### config.mk
export PLATFORM = asap7
export DESIGN_NAME = ram_port_arbiter_flat
export DESIGN_NICKNAME = d
export VERILOG_FILES = /design/src/rtl/ram_port_arbiter_if.sv /design/src/rtl/ram_port_arbiter.sv /design/src/flat_wrapper.sv
export SDC_FILE = /design/constraint.sdc
export NUM_CORES = 1
export LEC_CHECK = 0
export BUFFER_PORTS_ARGS = -buffer_cell BUFx4_ASAP7_75t_R
export CAP_MARGIN = 20
export CORE_MARGIN = 1.5
export CORE_UTILIZATION = 48
export CORNER = TC
export DETAILED_ROUTE_END_ITERATION = 10
export HOLD_SLACK_MARGIN = 10.0
export PLACE_DENSITY_LB_ADDON = 0.25
export SLEW_MARGIN = 0
export SYNTH_ARGS = -nofsm -noshare
export SYNTH_HDL_FRONTEND = slang
export SYNTH_SLANG_ARGS = --single-unit
### constraint.sdc
# times in ps, capacitances in fF
create_clock -name clk -period 320 [get_ports clk]
set_input_delay 0 -clock clk [delete_from_list [all_inputs] [get_ports clk]]
set_output_delay 0 -clock clk [all_outputs]
set_load 3 [all_outputs]
### src/rtl/ram_port_arbiter_if.sv
// Bundle of the two requester ports plus the single-port RAM connection.
// The arbiter uses the slave modport; requesters and the RAM model use the master modport.
interface ram_port_arbiter_if #(
    parameter int AW = 5,
    parameter int DW = 41
) ();
    logic          req0;
    logic          req1;
    logic          we0;
    logic          we1;
    logic [AW-1:0] addr0;
    logic [AW-1:0] addr1;
    logic [DW-1:0] din0;
    logic [DW-1:0] din1;
    logic          ack0;
    logic          ack1;
    logic [DW-1:0] dout0;
    logic [DW-1:0] dout1;
    logic          ram_en;
    logic          ram_we;
    logic [AW-1:0] ram_addr;
    logic [DW-1:0] ram_di;
    logic [DW-1:0] ram_do;

    modport slave (
        input  req0, req1, we0, we1, addr0, addr1, din0, din1, ram_do,
        output ack0, ack1, dout0, dout1, ram_en, ram_we, ram_addr, ram_di
    );

    modport master (
        output req0, req1, we0, we1, addr0, addr1, din0, din1, ram_do,
        input  ack0, ack1, dout0, dout1, ram_en, ram_we, ram_addr, ram_di
    );
endinterface

### src/rtl/ram_port_arbiter.sv
// Two-requester arbiter in front of one synchronous single-port RAM: IDLE -> ACCESS -> DONE.
// Define RAM_ARB_ROUND_ROBIN_EN for round-robin tie-break; otherwise requester 0 wins ties.
module ram_port_arbiter #(
    parameter int AW = 5,
    parameter int DW = 41
) (
    input  logic               clk,
    input  logic               rst,
    ram_port_arbiter_if.slave  bus
);
    typedef enum logic [1:0] {IDLE, ACCESS, DONE} state_t;

    state_t        state_reg, state_next;
    logic          winner_reg, winner_next;
    logic          we_reg, we_next;
    logic [AW-1:0] addr_reg, addr_next;
    logic [DW-1:0] din_reg, din_next;
    logic          grant_id;
    logic          access;
    logic          done;
    logic [1:0]    ack_vec;
    logic [DW-1:0] dout_vec [2];

`ifdef RAM_ARB_ROUND_ROBIN_EN
    logic prio_reg, prio_next;

    // Pointer only matters on a tie; a sole requester always wins.
    always_comb begin
        if (bus.req0 && bus.req1) begin
            grant_id = prio_reg;
        end else begin
            grant_id = !bus.req0;
        end
    end
`else
    always_comb begin
        grant_id = !bus.req0;
    end
`endif

    always_ff @(posedge clk) begin
        if (rst) begin
            state_reg  <= IDLE;
            winner_reg <= 1'b0;
            we_reg     <= 1'b0;
            addr_reg   <= '0;
            din_reg    <= '0;
`ifdef RAM_ARB_ROUND_ROBIN_EN
            prio_reg   <= 1'b0;
`endif
        end else begin
            state_reg  <= state_next;
            winner_reg <= winner_next;
            we_reg     <= we_next;
            addr_reg   <= addr_next;
            din_reg    <= din_next;
`ifdef RAM_ARB_ROUND_ROBIN_EN
            prio_reg   <= prio_next;
`endif
        end
    end

    always_comb begin
        state_next  = state_reg;
        winner_next = winner_reg;
        we_next     = we_reg;
        addr_next   = addr_reg;
        din_next    = din_reg;
`ifdef RAM_ARB_ROUND_ROBIN_EN
        prio_next   = prio_reg;
`endif
        case (state_reg)
            IDLE: begin
                if (bus.req0 || bus.req1) begin
                    state_next  = ACCESS;
                    winner_next = grant_id;
                    we_next     = grant_id ? bus.we1   : bus.we0;
                    addr_next   = grant_id ? bus.addr1 : bus.addr0;
                    din_next    = grant_id ? bus.din1  : bus.din0;
`ifdef RAM_ARB_ROUND_ROBIN_EN
                    prio_next   = !grant_id;
`endif
                end
            end
            ACCESS:  state_next = DONE;
            DONE:    state_next = IDLE;
            default: state_next = IDLE;
        endcase
    end

    assign access = (state_reg == ACCESS);
    assign done   = (state_reg == DONE);

    // RAM pins are quiet (all zero) outside the single ACCESS cycle.
    assign bus.ram_en   = access;
    assign bus.ram_we   = access && we_reg;
    assign bus.ram_addr = access ? addr_reg : '0;
    assign bus.ram_di   = access ? din_reg  : '0;

    generate
        for (genvar gi = 0; gi < 2; gi++) begin : g_port
            localparam logic PORT_ID = 1'(gi);
            assign ack_vec[gi]  = done && (winner_reg == PORT_ID);
            assign dout_vec[gi] = ack_vec[gi] ? bus.ram_do : '0;
        end
    endgenerate

    assign bus.ack0  = ack_vec[0];
    assign bus.ack1  = ack_vec[1];
    assign bus.dout0 = dout_vec[0];
    assign bus.dout1 = dout_vec[1];
endmodule
### src/flat_wrapper.sv
// flat-port wrapper written by rule: the top's interface ports become plain ports
module ram_port_arbiter_flat 
#(
    parameter int AW = 5,
    parameter int DW = 41
)
  (clk, rst, bus_req0, bus_req1, bus_we0, bus_we1, bus_addr0, bus_addr1, bus_din0, bus_din1, bus_ram_do, bus_ack0, bus_ack1, bus_dout0, bus_dout1, bus_ram_en, bus_ram_we, bus_ram_addr, bus_ram_di);
  ram_port_arbiter_if #(.AW(AW), .DW(DW)) bus_i ();
  input  logic clk;
  input  logic rst;
  input wire logic [$bits(bus_i.req0)-1:0] bus_req0;
  input wire logic [$bits(bus_i.req1)-1:0] bus_req1;
  input wire logic [$bits(bus_i.we0)-1:0] bus_we0;
  input wire logic [$bits(bus_i.we1)-1:0] bus_we1;
  input wire logic [$bits(bus_i.addr0)-1:0] bus_addr0;
  input wire logic [$bits(bus_i.addr1)-1:0] bus_addr1;
  input wire logic [$bits(bus_i.din0)-1:0] bus_din0;
  input wire logic [$bits(bus_i.din1)-1:0] bus_din1;
  input wire logic [$bits(bus_i.ram_do)-1:0] bus_ram_do;
  output wire logic [$bits(bus_i.ack0)-1:0] bus_ack0;
  output wire logic [$bits(bus_i.ack1)-1:0] bus_ack1;
  output wire logic [$bits(bus_i.dout0)-1:0] bus_dout0;
  output wire logic [$bits(bus_i.dout1)-1:0] bus_dout1;
  output wire logic [$bits(bus_i.ram_en)-1:0] bus_ram_en;
  output wire logic [$bits(bus_i.ram_we)-1:0] bus_ram_we;
  output wire logic [$bits(bus_i.ram_addr)-1:0] bus_ram_addr;
  output wire logic [$bits(bus_i.ram_di)-1:0] bus_ram_di;
  assign bus_i.req0 = bus_req0;
  assign bus_i.req1 = bus_req1;
  assign bus_i.we0 = bus_we0;
  assign bus_i.we1 = bus_we1;
  assign bus_i.addr0 = bus_addr0;
  assign bus_i.addr1 = bus_addr1;
  assign bus_i.din0 = bus_din0;
  assign bus_i.din1 = bus_din1;
  assign bus_i.ram_do = bus_ram_do;
  assign bus_ack0 = bus_i.ack0;
  assign bus_ack1 = bus_i.ack1;
  assign bus_dout0 = bus_i.dout0;
  assign bus_dout1 = bus_i.dout1;
  assign bus_ram_en = bus_i.ram_en;
  assign bus_ram_we = bus_i.ram_we;
  assign bus_ram_addr = bus_i.ram_addr;
  assign bus_ram_di = bus_i.ram_di;
  ram_port_arbiter #(.AW(AW), .DW(DW)) u_core (.clk(clk), .rst(rst), .bus(bus_i));
endmodule
==> reports/qor.yml <==
synth_area_leaders: "DFFHQNx1, AOI211x1, AND2x2"
grt_use_total_pct: 12.8
synth_cells: 421
die_w_um: 13.2
startpoint_type: "flop"
finalHoldViolCount: 0
yosys.area.top_type: "DFFHQNx1"
final_core_util_pct: 90.4
area_delta_synth_final_pct: 83.1
slew_violations: 0
gr-total-overflow: 0
wire_per_inst_um: 2.23
grt_pass1_wl_um: 2900
status: "completed"
ir_drop_mv: 2.87
drt_iter0_drc: 118
relSlewSlack_pct: 42.7
clk_latency_ps: 58
path_clk_slew_ps: 44
yosysTopAreaCellShare_pct: 29.0
clock_sinks: 50
grt_max_degree: 64
drt-total-wl_um: 2090
synthArstFlopShare_pct: 0
worstPathMaxFanout: 18
crit_slowest_cell: "DFFHQNx1"
die_height_um: 13.2
finalSetupTns_ps: 0
finalCriticalPeriod_ps: 311
ys_seq_area_share_pct: 29.0
syn-mean-instance-area_um2: 0.120
h-tree-depth: 2
crit_type: "flop to output port"
fin_crit_sh_pct: 97.2
gp_congestion: 0.535
vias: 5869
largest_reg_flops: 41
cts_tree: "built"
placementRows: 37
required_ps: 320
port_buffers: 270
hpwlAfterDp_um: 1370
ant_nets: 0
initial_core_util_pct: 49.4
path_cells: "INVx1, OR2x2, BUFx6f, NOR2x1, BUFx4"
setup_viol: 0
final_area_um2: 92.2
power_density_nw_per_um2: 6170
coreArea_um2: 102
finClkSkew_ps: 4.94
firstDrtPassIters: 4
die_area_um2: 175
arrival_ps: 311
synthTopCellsByCount: "AND2x2, DFFHQNx1, INVx1"
maxCapViolCount: 0
cellLeakagePower_nw: 98.6
grt_pass1_vias: 5434
max_stage_delay_ps: 67
hp-class: "input pin to flop"
holdWs_ps: 16.7
ys_seq_elements: 50
cts_buffer_depth: 2
drcViolationCount: 0
ys.flop_type: "DFFHQNx1"
post_dp_cell_area_um2: 77.5
post-cts-setup-buffers: 0
worst-slew-pin-transition_ps: 183
yosysWarnings: 1
synth_area_um2: 50.4
nNetsFinal: 998
cts_root_buffer: "BUFx2"
end_kind: "output port"
drive_above_1_share_pct: 71.1
timing.fmax_ghz: 3.21
ios: 271
ys_types: 14
synth_most_common_cell: "AND2x2"
finalPower_mw: 0.569
antenna_cells: 0
cts_buffers: 5
syn_nets: 560
viasPerCell: 6.29
rsz0062_at_grt: "false"
[layout make-up]
type / count / area, µm²
clock buffer: 7 / 0.510
fill: 368 / 9.75
inverter: 50 / 2.19
multi-input combinational: 281 / 30.3
sequential: 50 / 14.6
tap: 74 / 2.16
timing repair buffer: 471 / 42.5
[path summary, 6_finish.rpt]
check             cells after the start  slack, ps                 end                 from
setup / recovery                      5          9     bus_ram_addr[3]  u_core.state_reg[1]
hold / removal                        6         17  u_core.din_reg[30]         bus_din1[30]
setup reg to reg                      5         34   u_core.din_reg[4]  u_core.state_reg[0]
hold reg to reg                       2         76  u_core.din_reg[35]   u_core.din_reg[35]
[worst max-delay path: cells and delay by family, from the launching register on]
kind	cells	cell delay (ps)
simple gates	2	79
flops	1	67
buf+inv	3	99
[placed cells by master, fill, tap and decap left out, drive strengths merged]
master / n
AND2: 83
AND3: 2
AOI21: 1
AOI211: 48
BUF: 478
DFFHQN: 50
INV: 50
NAND2: 47
NOR2: 49
OA211: 49
OAI21: 1
OR2: 1
[layer usage]
layer / global-route usage [%] / up-vias / wire [µm]
M5: 5.29 / 4 / 135
M2: 24.4 / 2930 / 678
M1: - / 2245 / -
M7: 0 / - / 0
M3: 26.2 / 542 / 990
M4: 6.82 / 148 / 281
M6: 0 / 0 / 0
[timing repair]
item / 4_1_cts / 5_1_grt
endpoints found under the setup margin: 0 / 5
gates resized for setup: 0 / 0
endpoints found under the hold margin: 50 / 11
hold buffers: 152 / 41
[cell families after synthesis]
kind of cell           after synthesis  share of synthesized area, %
buffers and inverters               91                          11.2
DFF                                 50                          29.0
and+or+nand+nor                    182                          31.6
AOI/OAI and AO/OA                   98                          28.3
[power by group]
part | total (mW) | internal [mW] | switching [mW]
combinational | 0.259 | 0.149 | 0.110
clock | 0.0798 | 0.0221 | 0.0576
sequential | 0.230 | 0.212 | 0.0179
total | 0.569 | 0.383 | 0.185
[stage by stage]
| stage | cells | worst slack (ps) |
|---|---|---|
| floorplan | 421 | 106 |
| global placement | 732 | 70.2 |
| detailed placement | 732 | 66.9 |
| CTS | 891 | 19.0 |
| global route | 933 | 0.962 |
| finish | 933 | 8.91 |
Note: power is estimated with default switching activity, not from simulation.
